**src/rtl/sensor_frame_reader.sv**
```systemverilog
// Linear optical sensor readout: SI pulse generation, pixel counting, settle-delayed ADC capture
// and a one-entry valid/ready output stage. Optional frame accumulator under SENSOR_FRAME_SUM_EN.
module sensor_frame_reader #(
    parameter int NUM_PIXELS = 128,
    parameter int DATA_W     = 8,
    parameter int SETTLE     = 3,
    parameter int IDX_W      = 7
) (
    input  logic              clk_3M,
    input  logic              reset,
    input  logic              sensor_clk,
    input  logic [DATA_W-1:0] adc_data,
    input  logic              start,
    output logic              sensor_si,
    output logic [DATA_W-1:0] pixel_data,
    output logic [IDX_W-1:0]  pixel_idx,
    output logic              pixel_valid,
    input  logic              pixel_ready,
    output logic              frame_done,
    output logic              busy,
    output logic              overrun,
    input  logic              overrun_clr
`ifdef SENSOR_FRAME_SUM_EN
    ,
    output logic [DATA_W+IDX_W-1:0] frame_sum
`endif
);

    typedef enum logic [2:0] {
        S_IDLE,
        S_ARM,
        S_SI_HI,
        S_SI_LO,
        S_READ,
        S_FLUSH
    } state_t;

    localparam logic [IDX_W-1:0] LAST_IDX   = IDX_W'(NUM_PIXELS - 1);
    localparam logic [3:0]       SETTLE_CNT = 4'(SETTLE);

    state_t              state_q, state_d;
    logic                sclk_q;
    logic                si_q, si_d;
    logic [IDX_W-1:0]    cnt_q, cnt_d;
    logic                pend_q, pend_d;
    logic [3:0]          tmr_q, tmr_d;
    logic                done_q, done_d;
    logic [DATA_W-1:0]   pixel_data_q, pixel_data_d;
    logic [IDX_W-1:0]    pixel_idx_q, pixel_idx_d;
    logic                pixel_valid_q, pixel_valid_d;
    logic                overrun_q, overrun_d;

    logic rise;
    logic fall;
    logic capture;
    logic handshake;
    logic drop;

    assign rise = sensor_clk & ~sclk_q;
    assign fall = ~sensor_clk & sclk_q;

    always_comb begin
        state_d = state_q;
        si_d    = si_q;
        cnt_d   = cnt_q;
        pend_d  = pend_q;
        tmr_d   = tmr_q;
        done_d  = 1'b0;
        capture = 1'b0;
        case (state_q)
            S_IDLE: begin
                if (start) begin
                    state_d = S_ARM;
                end
            end
            S_ARM: begin
                if (fall) begin
                    si_d    = 1'b1;
                    state_d = S_SI_HI;
                end
            end
            S_SI_HI: begin
                if (rise) begin
                    cnt_d   = '0;
                    pend_d  = 1'b1;
                    tmr_d   = SETTLE_CNT;
                    state_d = S_SI_LO;
                end
            end
            S_SI_LO, S_READ: begin
                // A pending capture masks any rise; pixel 0 may still be settling in SI_LO.
                if (pend_q) begin
                    if (tmr_q == 4'd1) begin
                        capture = 1'b1;
                        pend_d  = 1'b0;
                        if (cnt_q == LAST_IDX) begin
                            state_d = S_FLUSH;
                        end else begin
                            cnt_d = cnt_q + 1'b1;
                        end
                    end else begin
                        tmr_d = tmr_q - 4'd1;
                    end
                end else if (rise && (state_q == S_READ)) begin
                    pend_d = 1'b1;
                    tmr_d  = SETTLE_CNT;
                end
                if ((state_q == S_SI_LO) && fall) begin
                    si_d    = 1'b0;
                    state_d = S_READ;
                end
            end
            S_FLUSH: begin
                if (rise) begin
                    done_d  = 1'b1;
                    state_d = S_IDLE;
                end
            end
            default: begin
                state_d = S_IDLE;
            end
        endcase
    end

    // One-entry holding register: a capture refills it only if empty or draining this cycle.
    always_comb begin
        pixel_data_d  = pixel_data_q;
        pixel_idx_d   = pixel_idx_q;
        pixel_valid_d = pixel_valid_q;
        overrun_d     = overrun_q;
        handshake     = pixel_valid_q & pixel_ready;
        drop          = capture & pixel_valid_q & ~pixel_ready;
        if (capture && !drop) begin
            pixel_data_d  = adc_data;
            pixel_idx_d   = cnt_q;
            pixel_valid_d = 1'b1;
        end else if (handshake) begin
            pixel_valid_d = 1'b0;
        end
        if (overrun_clr) begin
            overrun_d = 1'b0;
        end
        if (drop) begin
            overrun_d = 1'b1;
        end
    end

    always_ff @(posedge clk_3M or negedge reset) begin
        if (!reset) begin
            state_q       <= S_IDLE;
            sclk_q        <= 1'b0;
            si_q          <= 1'b0;
            cnt_q         <= '0;
            pend_q        <= 1'b0;
            tmr_q         <= '0;
            done_q        <= 1'b0;
            pixel_data_q  <= '0;
            pixel_idx_q   <= '0;
            pixel_valid_q <= 1'b0;
            overrun_q     <= 1'b0;
        end else begin
            state_q       <= state_d;
            sclk_q        <= sensor_clk;
            si_q          <= si_d;
            cnt_q         <= cnt_d;
            pend_q        <= pend_d;
            tmr_q         <= tmr_d;
            done_q        <= done_d;
            pixel_data_q  <= pixel_data_d;
            pixel_idx_q   <= pixel_idx_d;
            pixel_valid_q <= pixel_valid_d;
            overrun_q     <= overrun_d;
        end
    end

`ifdef SENSOR_FRAME_SUM_EN
    localparam int SUM_W = DATA_W + IDX_W;

    logic [SUM_W-1:0] sum_q, sum_d;
    logic [SUM_W-1:0] frame_sum_q, frame_sum_d;

    // Dropped samples are still summed; the total is published with frame_done.
    always_comb begin
        sum_d       = sum_q;
        frame_sum_d = frame_sum_q;
        if ((state_q == S_IDLE) && start) begin
            sum_d = '0;
        end else if (capture) begin
            sum_d = sum_q + SUM_W'(adc_data);
        end
        if (done_d) begin
            frame_sum_d = sum_q;
        end
    end

    always_ff @(posedge clk_3M or negedge reset) begin
        if (!reset) begin
            sum_q       <= '0;
            frame_sum_q <= '0;
        end else begin
            sum_q       <= sum_d;
            frame_sum_q <= frame_sum_d;
        end
    end

    assign frame_sum = frame_sum_q;
`endif

    assign sensor_si   = si_q;
    assign pixel_data  = pixel_data_q;
    assign pixel_idx   = pixel_idx_q;
    assign pixel_valid = pixel_valid_q;
    assign frame_done  = done_q;
    assign busy        = (state_q != S_IDLE);
    assign overrun     = overrun_q;

endmodule

```
**config.mk**
```make
export PLATFORM = ihp-sg13g2
export DESIGN_NAME = sensor_frame_reader
export DESIGN_NICKNAME = d
export VERILOG_FILES = /design/src/rtl/sensor_frame_reader.sv
export SDC_FILE = /design/constraint.sdc
export NUM_CORES = 1
export LEC_CHECK = 0
export BUFFER_PORTS_ARGS = -buffer_cell sg13g2_buf_2
export CORE_MARGIN = 18
export CORE_UTILIZATION = 35
export CTS_CLUSTER_DIAMETER = 100
export DETAILED_ROUTE_END_ITERATION = 7
export GPL_TIMING_DRIVEN = 0
export RECOVER_POWER = 25
export SLEW_MARGIN = 25
export SYNTH_ARGS = -nofsm -noshare
export SYNTH_HDL_FRONTEND = slang
export SYNTH_SLANG_ARGS = --single-unit
```
**constraint.sdc**
```tcl
create_clock -name clk_3M -period 1.77 [get_ports clk_3M]
set_input_delay 0.354 -clock clk_3M [delete_from_list [all_inputs] [get_ports clk_3M]]
set_output_delay 0.354 -clock clk_3M [all_outputs]
set_load 0.005 [all_outputs]
```
==> key figures, run 1 <==
Floorplanning
  • Core footprint: 8491 µm²
  • Initial Util: 0.3637
  • Die height: 129.9 µm
  • DIE WIDTH: 129.9 µm
  • Full die area: 16880 µm²
  • Tap cells: 0
  • Boundary Pins: 34
  • Core Rows: 24

Global routing
  • GRT overflow: 0
  • Vias in the first global route: 1364
  • Antenna violations before repair: 0
  • Gr usage total: 0.04657
  • Global-route wire length before repair: 8719 µm
  • Largest net degree at the start of global routing: 9

Final layout
  • Layout cell share with drive strength beyond 1: 0.2133
  • FILL cells: 536
  • Area Growth Syn to Fin: 17.51%
  • Multi-input logic area: 1190 µm²
  • Fin nets: 236
  • Commonest non-fill, non-tap cell in the layout: dfrbpq_1
  • Fin area: 3629 µm²
  • Reg area: 1715 µm²
  • Most frequent cells in the layout: dfrbpq_1, buf_2, inv_1
  • N_diodes: 0

Setup path
  • R2r startpoint: state_q[1]$_DFFE_PN0P_
  • Crit. Startpoint: state_q[1]$_DFFE_PN0P_
  • Critical Path AT: 1.70 ns
  • CP Launch Type: flip-flop
  • Worst Setup End Kind: flip-flop
  • WP buf/inv: 5
  • CP Cell Sequence: buf_8 > buf_1 > nor2_2 > a22oi_1 > nor2_2 > and2_1 > buf_8 > buf_16 > buf_2 > mux2_1
  • Crit path required time: 1.88 ns
  • Crit path max fanout: 8
  • Crit path largest cell delay: 0.19 ns
  • Slowest cell on the critical path: dfrbpq_1
  • Kind of critical path: reg -> reg
  • Delay-heaviest family, CP: buffers and inverters

Placed design
  • Post-DP HPWL: 4045 µm
  • Placed instance area: 3475 µm²
  • Final Wtd Congestion: 0.4870
  • Buffers on Ports: 33

Routing
  • DR pass1 iterations: 4
  • WL per Instance: 23.96 µm
  • Detailed Route WL: 5391 µm
  • DR vias: 1317
  • Detail Route Antenna Nets: 0
  • Routed vias/inst: 5.853
  • # DRC: 0
  • Initial DRC Count: 74

Timing
  • Max-fanout violation count: 0
  • Final clock skew: 0.003526 ns
  • Setup violators final: 0
  • Crit share post-route: 0.9010
  • Pins Over Slew Limit: 0
  • Final hold vios: 0
  • RSZ-0062 raised after global routing: false
  • Worst slew pin tran: 0.2655 ns
  • Max_slew headroom: 0.8941
  • Fin crit period: 1.595 ns
  • Post-Route Setup TNS: 0 ns
  • Max Clk Rate: 627.0 MHz

Hold path
  • Min-delay src: sensor_clk
  • HP Class: in -> reg

CTS
  • CTS tree: built
  • Setup bufs post-CTS: 0
  • Skew-Pair Late Insertion Delay: 0.23 ns
  • Post-CTS sizing: 0
  • Post-CTS Hold Fix Bufs: 0
  • Root Driver: buf_4
  • CTS Sinks: 35
  • H-tree Lvls: 3
  • CTS buffer count: 9
  • CTS Buffer Depth: 2
  • Clock-pin slew on the worst setup and hold paths: 0.04 ns

Power
  • Peak VDD IR: 3.514 mV
  • Power consumption: 2688 µW
  • Static leakage: 0.3209 µW
  • Pwr dens: 740.6 nW/µm²

Status
  • Status: finished clean

Yosys
  • Synthesized net count: 180
  • Post-synthesis instance total: 166
  • Yosys reg bits: 35
  • Area contributors post-synth: dfrbpq_1, mux2_1, o21ai_1
  • Synthesized area: 3088 µm²
  • Ys Warns: 1
  • Post-synthesis cell type count: 30
  • Seq/Total Area, Yosys: 0.5553
  • Biggest area consumer among synthesized cells: dfrbpq_1
  • Average size of a mapped cell: 18.60 µm²
  • Synth top area share: 0.5553

Flow run
  • MaxCap Viol Count: 0
-- metal layers --
metal	part of all wire	track usage	vias to the layer above	wire length (µm)
Metal1	-	-	727	-
Metal3	0.45	0.07288	17	2433
Metal4	0.013	0	0	70
Metal5	0	0	-	0
Metal2	0.54	0.1194	573	2888
-- registers in the layout, indices dropped and copies added, names as in the netlist --
register	flops
state_q	3
pixel_valid	1
pixel_data	8
pend_q	1
frame_done	1
overrun	1
tmr_q	4
pixel_idx	7
sensor_si	1
cnt_q	7
sclk_q	1
-- cell usage after synthesis, drive strengths merged --
master	n
buf	6
inv	11
and2	3
and4	1
a221oi	1
nand3	5
o21ai	13
nand2	12
or3	2
mux2	15
a21oi	12
a22oi	8
nor3	4
dfrbpq	35
nor2	17
nor2b	4
or4	1
nor4	1
xor2	1
or2	2
nand2b	7
a21o	3
nand4	1
nand3b	1
-- final timing paths --
check | endpoint | slack, ns | cells after the start
setup / recovery | pixel_data[0]$_DFFE_PN0P_ | 0.18 | 10
hold / removal | sclk_q$_DFF_PN0_ | 0.24 | 1
setup reg to reg | pixel_data[0]$_DFFE_PN0P_ | 0.18 | 10
hold reg to reg | sensor_si$_DFFE_PN0P_ | 0.29 | 2
max in group asynchronous | pixel_data[1]$_DFFE_PN0P_ | 0.89 | 4
min in group asynchronous | tmr_q[3]$_DFFE_PN0P_ | 0.56 | 3
-- through the flow --
step / utilization / cells / setup WS, ns / hold WS [ns]
global route: 0.4274 / 225 / 0.05369 / 0.2290
detailed placement: 0.4092 / 211 / 0.08278 / 0.2778
floorplan: - / 166 / 0.6228 / 0.2702
finish: 0.4274 / 225 / 0.1752 / 0.2447
global placement: 0.3989 / 199 / 0.4832 / 0.2764
CTS: 0.4278 / 225 / 0.06900 / 0.2245
-- report_power, final --
group / switching [µW] / total, µW / internal (µW)
registers: 128 / 1580 / 1450
clock network: 192 / 387 / 195
logic: 363 / 724 / 361
-- kinds of logic after synthesis --
kind of cell,count (synthesis),share of synthesized area
compound gates,37,0.1186
simple gates,61,0.1739
xor+xnor,1,0.004701
mux,15,0.08814
buf+inv,17,0.05935
flops,35,0.5553
-- layout make-up --
cell class,instances,share of cell area
Timing Repair Buffer,45,0.1055
Multi-Input combinational cell,114,0.3280
Clock buffer,9,0.03600
Buffer,6,0.03400
Sequential cell,35,0.4725
Clock inverter,5,0.007500
Inverter,11,0.01650
No activity file was read; power rests on OpenSTA's default activity.
==> run 2, diff against run 1 <==
Settings changed: ABC_AREA set to 1, GPL_TIMING_DRIVEN 0 to not set.
==> key figures, run 2 <==
Floorplanning
  • Full die area: 16750 µm² (was 16880 µm²)
  • Die height: 129.4 µm (was 129.9 µm)
  • Initial Util: 0.3617 (was 0.3637)
  • Tap cells: 0 (unchanged)
  • Core Rows: 24 (unchanged)
  • DIE WIDTH: 129.4 µm (was 129.9 µm)
  • Boundary Pins: 34 (unchanged)
  • Core footprint: 8448 µm² (was 8491 µm²)

Status
  • Status: finished clean (unchanged)

Flow run
  • MaxCap Viol Count: 0 (unchanged)

CTS
  • CTS tree: built (unchanged)
  • CTS Sinks: 35 (unchanged)
  • Root Driver: buf_4 (unchanged)
  • H-tree Lvls: 3 (unchanged)
  • Skew-Pair Late Insertion Delay: 0.22 ns (was 0.23 ns)
  • Clock-pin slew on the worst setup and hold paths: 0.04 ns (about the same)
  • Post-CTS sizing: 0 (unchanged)
  • CTS Buffer Depth: 2 (unchanged)
  • CTS buffer count: 9 (unchanged)
  • Post-CTS Hold Fix Bufs: 0 (unchanged)
  • Setup bufs post-CTS: 0 (unchanged)

Global routing
  • Gr usage total: 0.04481 (was 0.04657)
  • Antenna violations before repair: 0 (unchanged)
  • Vias in the first global route: 1360 (was 1364)
  • Global-route wire length before repair: 8049 µm (was 8719 µm)
  • GRT overflow: 0 (unchanged)
  • Largest net degree at the start of global routing: 9 (unchanged)

Yosys
  • Synth cell count leaders: nand2_1, dfrbpq_1, nand3_1 (was dfrbpq_1, mux2_1, nor2_1)
  • Prevailing post-synth register cell: dfrbpq_1 (unchanged)
  • Area contributors post-synth: dfrbpq_1, nand2_1, mux2_1 (was dfrbpq_1, mux2_1, o21ai_1)
  • Biggest area consumer among synthesized cells: dfrbpq_1 (unchanged)
  • Synthesized net count: 196 (was 180)
  • Post-synthesis instance total: 182 (was 166)
  • Synthesized area: 3055 µm² (was 3088 µm²)
  • Cell with the most instances after synthesis: nand2_1 (was dfrbpq_1)
  • Synth top area share: 0.5612 (was 0.5553)
  • Ys Warns: 1 (unchanged)
  • Post-synthesis cell type count: 21 (was 30)
  • Seq/Total Area, Yosys: 0.5612 (was 0.5553)
  • Average size of a mapped cell: 16.79 µm² (was 18.60 µm²)
  • Yosys reg bits: 35 (unchanged)

Placed design
  • Buffers on Ports: 33 (unchanged)
  • Placed instance area: 3378 µm² (was 3475 µm²)
  • Final Wtd Congestion: 0.4508 (was 0.4870)
  • Post-DP HPWL: 3880 µm (was 4045 µm)

Setup path
  • R2r startpoint: state_q[1]$_DFFE_PN0P_ (unchanged)
  • Delay-heaviest family, CP: simple AND/OR/NAND/NOR gates (was buffers and inverters)
  • Crit. Startpoint: state_q[1]$_DFFE_PN0P_ (unchanged)
  • Kind of critical path: reg -> reg (unchanged)
  • Crit path required time: 1.87 ns (was 1.88 ns)
  • WP buf/inv: 2 (was 5)
  • Slowest cell on the critical path: dfrbpq_1 (unchanged)
  • Critical Path Stages: 8 (was 10)
  • Critical Path AT: 1.47 ns (was 1.70 ns)
  • CP Launch Type: flip-flop (unchanged)
  • CP Cell Sequence: inv_2 > nand3_1 > nand2_2 > nand2_2 > nor2b_2 > nand2_2 > buf_2 > mux2_1 (was buf_8 > buf_1 > nor2_2 > a22oi_1 > nor2_2 > and2_1 > buf_8 > buf_16 > buf_2 > mux2_1)
  • Crit path largest cell delay: 0.21 ns (was 0.19 ns)
  • Internal reg-to-reg setup slack: 0.41 ns (was 0.18 ns)
  • Critical path's most frequent cell: nand2_2
  • Crit path max fanout: 8 (unchanged)
  • Worst setup path end: pixel_data[2]$_DFFE_PN0P_ (was pixel_data[0]$_DFFE_PN0P_)
  • Worst flop-to-flop path endpoint: pixel_data[2]$_DFFE_PN0P_ (was pixel_data[0]$_DFFE_PN0P_)
  • Reg2Reg Depth: 8 (was 10)
  • Worst Setup End Kind: flip-flop (unchanged)

Timing
  • Max-fanout violation count: 0 (unchanged)
  • Setup violators final: 0 (unchanged)
  • Crit share post-route: 0.7706 (was 0.9010)
  • RSZ-0062 raised after global routing: false (unchanged)
  • Final hold vios: 0 (unchanged)
  • Final clock skew: 0.004419 ns (was 0.003526 ns)
  • Fin crit period: 1.364 ns (was 1.595 ns)
  • Max Clk Rate: 733.1 MHz (was 627.0 MHz)
  • Hold_ws: 0.2309 ns (was 0.2447 ns)
  • Worst slew pin tran: 0.2260 ns (was 0.2655 ns)
  • Max_slew headroom: 0.9099 (was 0.8941)
  • Pins Over Slew Limit: 0 (unchanged)
  • Post-Route Setup TNS: 0 ns (unchanged)

Final layout
  • Final core occ: 0.4182 (was 0.4274)
  • Layout cell share with drive strength beyond 1: 0.2350 (was 0.2133)
  • Area Growth Syn to Fin: 15.62% (was 17.51%)
  • Fin nets: 245 (was 236)
  • Fin area: 3533 µm² (was 3629 µm²)
  • N_diodes: 0 (unchanged)
  • Most frequent cells in the layout: nand2_1, dfrbpq_1, buf_2, inv_1, nand3_1 (was dfrbpq_1, buf_2, inv_1)
  • Commonest non-fill, non-tap cell in the layout: nand2_1 (was dfrbpq_1)
  • Max FFs per register: 8 (unchanged)

Power
  • Pwr dens: 696.5 nW/µm² (was 740.6 nW/µm²)
  • Peak VDD IR: 5.987 mV (was 3.514 mV)
  • Static leakage: 0.3202 µW (was 0.3209 µW)

Routing
  • Routed vias/inst: 5.453 (was 5.853)
  • # DRC: 0 (unchanged)
  • Initial DRC Count: 91 (was 74)
  • DR vias: 1276 (was 1317)
  • Detailed Route WL: 4983 µm (was 5391 µm)
  • WL per Instance: 21.29 µm (was 23.96 µm)
  • Detail Route Antenna Nets: 0 (unchanged)
  • DR pass1 iterations: 3 (was 4)

Hold path
  • HP Class: in -> reg (unchanged)
==> run 2: logic make-up (layout without fill, tap and decap cells) <==
logic type / after synthesis / in the layout / synth area share
simple gates: 93 / 93 / 0.2542
flops: 35 / 35 / 0.5612
compound gates: 20 / 20 / 0.06176
buf+inv: 20 / 72 / 0.04335
mux: 11 / 11 / 0.06532
xor+xnor: 3 / 3 / 0.01425
==> run 2: metal layers <==
metal	GRT usage	vias up	wire length [µm]
Metal2	0.1117	545	2674
Metal5	0	-	0
Metal4	0	0	13
Metal1	-	727	-
Metal3	0.07213	4	2295
==> run 2: cell type report <==
cell class	count	area, µm²
Fill cell	542	4915
Sequential cell	35	1715
Multi-Input combinational cell	127	1208
Timing Repair Buffer	40	348.4
Clock buffer	9	130.6
Inverter	18	103.4
Clock inverter	5	27.22
==> run 2: worst min-delay path by stage <==
stage / startpoint / end / slack (ns) / depth (start not counted)
6_report: sensor_clk / sclk_q$_DFF_PN0_ / 0.23 / 1
5_1_grt: sensor_clk / sclk_q$_DFF_PN0_ / 0.20 / 1
4_1_cts: sensor_clk / sclk_q$_DFF_PN0_ / 0.22 / 1
3_5_place_dp: overrun$_DFFE_PN0P_ / overrun$_DFFE_PN0P_ / 0.28 / 2
3_3_place_gp: pixel_idx[2]$_DFFE_PN0P_ / pixel_idx[2]$_DFFE_PN0P_ / 0.28 / 2
2_1_floorplan: pixel_idx[2]$_DFFE_PN0P_ / pixel_idx[2]$_DFFE_PN0P_ / 0.28 / 2
==> run 2: power breakdown <==
group	switching [µW]	internal [µW]	total [µW]
sequential	103	1380	1490
clock	190	195	384
combinational	311	278	590
==> run 2: metrics by stage <==
step / power (µW) / setup slack [ns] / std cells
after CTS: 2489 / 0.3883 / 234
after floorplan: 1878 / 0.6726 / 182
after global placement: 2087 / 0.4649 / 220
after detailed placement: 2096 / 0.4087 / 220
final: 2461 / 0.4060 / 234
after global routing: 2617 / 0.2492 / 234
==> run 2: worst register-to-register path, delay by kind of cell, from the launching register on <==
| kind | cells | stage delay, ns |
|---|---|---|
| buffers and inverters | 2 | 0.25 |
| muxes | 1 | 0.15 |
| DFF | 1 | 0.21 |
| and+or+nand+nor | 5 | 0.64 |
==> run 3, diff against run 2 <==
Clock period 1.77 ns to 1.1 ns, I/O delays scaled along.
==> key figures, run 3 (synthesis gave the netlist of run 2 again) <==
Floorplanning
  • Boundary Pins: 34 (unchanged)
  • DIE WIDTH: 129.4 µm (unchanged)
  • Initial Util: 0.3617 (unchanged)
  • Core Rows: 24 (unchanged)
  • Full die area: 16750 µm² (unchanged)
  • Core footprint: 8448 µm² (unchanged)
  • Die height: 129.4 µm (unchanged)
  • Tap cells: 0 (unchanged)

Setup path
  • Reg2Reg Depth: 10 (was 8)
  • CP Launch Type: flip-flop (unchanged)
  • Crit path max fanout: 4 (was 8)
  • Kind of critical path: reg -> reg (unchanged)
  • WP buf/inv: 2 (unchanged)
  • Slowest cell on the critical path: dfrbpq_2 (was dfrbpq_1)
  • Critical Path AT: 1.21 ns (was 1.47 ns)
  • Internal reg-to-reg setup slack: 0.002 ns (was 0.41 ns)
  • CP Cell Sequence: inv_4 > nand3_1 > nand2_2 > buf_1 > nand2_1 > nor2_1 > nor2_2 > nand2_1 > nand2_1 > nand2_1 (was inv_2 > nand3_1 > nand2_2 > nand2_2 > nor2b_2 > nand2_2 > buf_2 > mux2_1)
  • Crit path required time: 1.21 ns (was 1.87 ns)
  • Delay-heaviest family, CP: simple AND/OR/NAND/NOR gates (unchanged)
  • Worst flop-to-flop path endpoint: state_q[0]$_DFFE_PN0P_ (was pixel_data[2]$_DFFE_PN0P_)
  • Critical Path Stages: 10 (was 8)
  • Crit. Startpoint: state_q[0]$_DFFE_PN0P_ (was state_q[1]$_DFFE_PN0P_)
  • Crit path largest cell delay: 0.21 ns (about the same)
  • R2r startpoint: state_q[0]$_DFFE_PN0P_ (was state_q[1]$_DFFE_PN0P_)
  • Critical path's most frequent cell: nand2_1 (was nand2_2)
  • Worst setup path end: state_q[0]$_DFFE_PN0P_ (was pixel_data[2]$_DFFE_PN0P_)
  • Worst Setup End Kind: flip-flop (unchanged)

Flow run
  • MaxCap Viol Count: 0 (unchanged)

Routing
  • Routed vias/inst: 5.294 (was 5.453)
  • # DRC: 0 (unchanged)
  • Detail Route Antenna Nets: 0 (unchanged)
  • WL per Instance: 19.79 µm (was 21.29 µm)
  • DR WL Metal4: 3 µm (was 13 µm)
  • Metal2 WL: 2892 µm (was 2674 µm)
  • DR pass1 iterations: 4 (was 3)
  • Detailed Route WL: 5324 µm (was 4983 µm)
  • DR vias: 1424 (was 1276)
  • Initial DRC Count: 44 (was 91)
  • Metal3 wire len: 2427 µm (was 2295 µm)

CTS
  • CTS Buffer Depth: 2 (unchanged)
  • Root Driver: buf_4 (unchanged)
  • CTS tree: built (unchanged)
  • CTS buffer count: 9 (unchanged)
  • Skew-Pair Late Insertion Delay: 0.22 ns (about the same)
  • CTS Sinks: 35 (unchanged)
  • H-tree Lvls: 3 (unchanged)
  • Clock-pin slew on the worst setup and hold paths: 0.05 ns (was 0.04 ns)

Power
  • Pint: 3120 µW (was 1857 µW)
  • Pwr dens: 1078 nW/µm² (was 696.5 nW/µm²)
  • Switching pwr: 1062 µW (was 603.6 µW)
  • Static leakage: 0.3015 µW (was 0.3202 µW)
  • Clock power frac: 0.150 (was 0.156)
  • Peak VDD IR: 9.700 mV (was 5.987 mV)
  • Flop pwr share: 0.567 (was 0.604)
  • Net Sw Frac: 0.2539 (was 0.2453)
  • Comb pwr share: 0.282 (was 0.240)
  • Power consumption: 4182 µW (was 2461 µW)

Global routing
  • GRT overflow: 0 (unchanged)
  • Gr usage total: 0.04599 (was 0.04481)
  • Largest net degree at the start of global routing: 9 (unchanged)
  • Vias in the first global route: 1465 (was 1360)
  • Global-route wire length before repair: 8337 µm (was 8049 µm)
  • Antenna violations before repair: 0 (unchanged)

Timing
  • Max-fanout violation count: 0 (unchanged)
  • Max Clk Rate: 911.2 MHz (was 733.1 MHz)
  • Crit share post-route: 0.9977 (was 0.7706)
  • Final clock skew: 0.007174 ns (was 0.004419 ns)
  • Pins Over Slew Limit: 0 (unchanged)
  • Setup violators final: 0 (unchanged)
  • RSZ-0062 raised after global routing: true (was false)
  • Final hold vios: 0 (unchanged)
  • Worst slew pin tran: 0.2138 ns (was 0.2260 ns)
  • Max_slew headroom: 0.9147 (was 0.9099)
  • Fin crit period: 1.098 ns (was 1.364 ns)

Final layout
  • Most frequent cells in the layout: buf_1, nand2_1, buf_2, dfrbpq_1, inv_1 (was nand2_1, dfrbpq_1, buf_2, inv_1, nand3_1)
  • Fin nets: 280 (was 245)
  • Final Non-Filler Cells: 269 (was 234)
  • FILL cells: 519 (was 542)
  • Commonest non-fill, non-tap cell in the layout: buf_1 (was nand2_1)
  • Final core occ: 0.4592 (was 0.4182)
  • Max FFs per register: 8 (unchanged)
  • Area Growth Syn to Fin: 26.96% (was 15.62%)
  • Layout cell share with drive strength beyond 1: 0.2825 (was 0.2350)
  • N_diodes: 0 (unchanged)

Placed design
  • Final Wtd Congestion: 0.4512 (was 0.4508)
  • Buffers on Ports: 33 (unchanged)
  • DP Cell Count: 247 (was 220)
  • Post-DP HPWL: 4008 µm (was 3880 µm)

Hold path
  • HP Class: in -> reg (unchanged)
  • Hold path depth: 1 (unchanged)

Status
  • Status: finished clean (unchanged)
## run 3: power groups by stage
| stage | Combinational [µW] | Sequential, µW | Clock [µW] |
|---|---|---|---|
| 4_1_cts | 1120 | 2360 | 647 |
| 3_5_place_dp | 1110 | 2380 | 0 |
| 6_report | 1180 | 2370 | 629 |
| 3_3_place_gp | 1110 | 2370 | 0 |
| 2_1_floorplan | 640 | 2380 | 0 |
| 5_1_grt | 1310 | 2410 | 701 |
## run 3: area by class of cell
type	count	area (µm²)	area share
clock buffers	9	130.6	0.03368
multi-input cells	127	1256	0.3237
flip-flops and latches	35	1722	0.4439
clock inverters	5	27.22	0.007016
inverters	18	110.7	0.02853
repair buffers	75	633.2	0.1632
## run 3: worst min-delay path by stage
| stage | start | endpoint | slack, ns |
|---|---|---|---|
| after floorplan | sensor_clk | sclk_q$_DFF_PN0_ | 0.25 |
| after global placement | sensor_si$_DFFE_PN0P_ | sensor_si$_DFFE_PN0P_ | 0.28 |
| after detailed placement | pixel_idx[5]$_DFFE_PN0P_ | pixel_idx[5]$_DFFE_PN0P_ | 0.28 |
| after CTS | sensor_clk | sclk_q$_DFF_PN0_ | 0.09 |
| after global routing | sensor_clk | sclk_q$_DFF_PN0_ | 0.09 |
| final | sensor_clk | sclk_q$_DFF_PN0_ | 0.10 |
## run 3: repair_timing
| item | 4_1_cts | 5_1_grt |
|---|---|---|
| hold buffers | 0 | 0 |
| cloned | 0 | 0 |
| setup endpoints to repair | 17 | 32 |
| pin swaps | 3 | 11 |
| gates resized for setup | 1 | 18 |
| setup buffers | 2 | 7 |
## run 3: through the flow
stage	hold slack [ns]	setup slack (ns)	area, µm²	setup TNS [ns]
global placement	0.2790	0.0002931	3605	0
CTS	0.08930	0.002687	3785	0
floorplan	0.2522	0.05558	3055	0
global route	0.08801	-0.07621	3879	-1.259
detailed placement	0.2819	-0.01858	3605	-0.1087
finish	0.1000	0.002494	3879	0
## run 3: routing by layer
| metal | vias to the layer above | share of wire | GRT usage |
|---|---|---|---|
| Metal5 | - | 0 | 0 |
| Metal2 | 626 | 0.54 | 0.1111 |
| Metal1 | 794 | - | - |
| Metal3 | 4 | 0.46 | 0.07674 |
| Metal4 | 0 | 0.00056 | 0 |
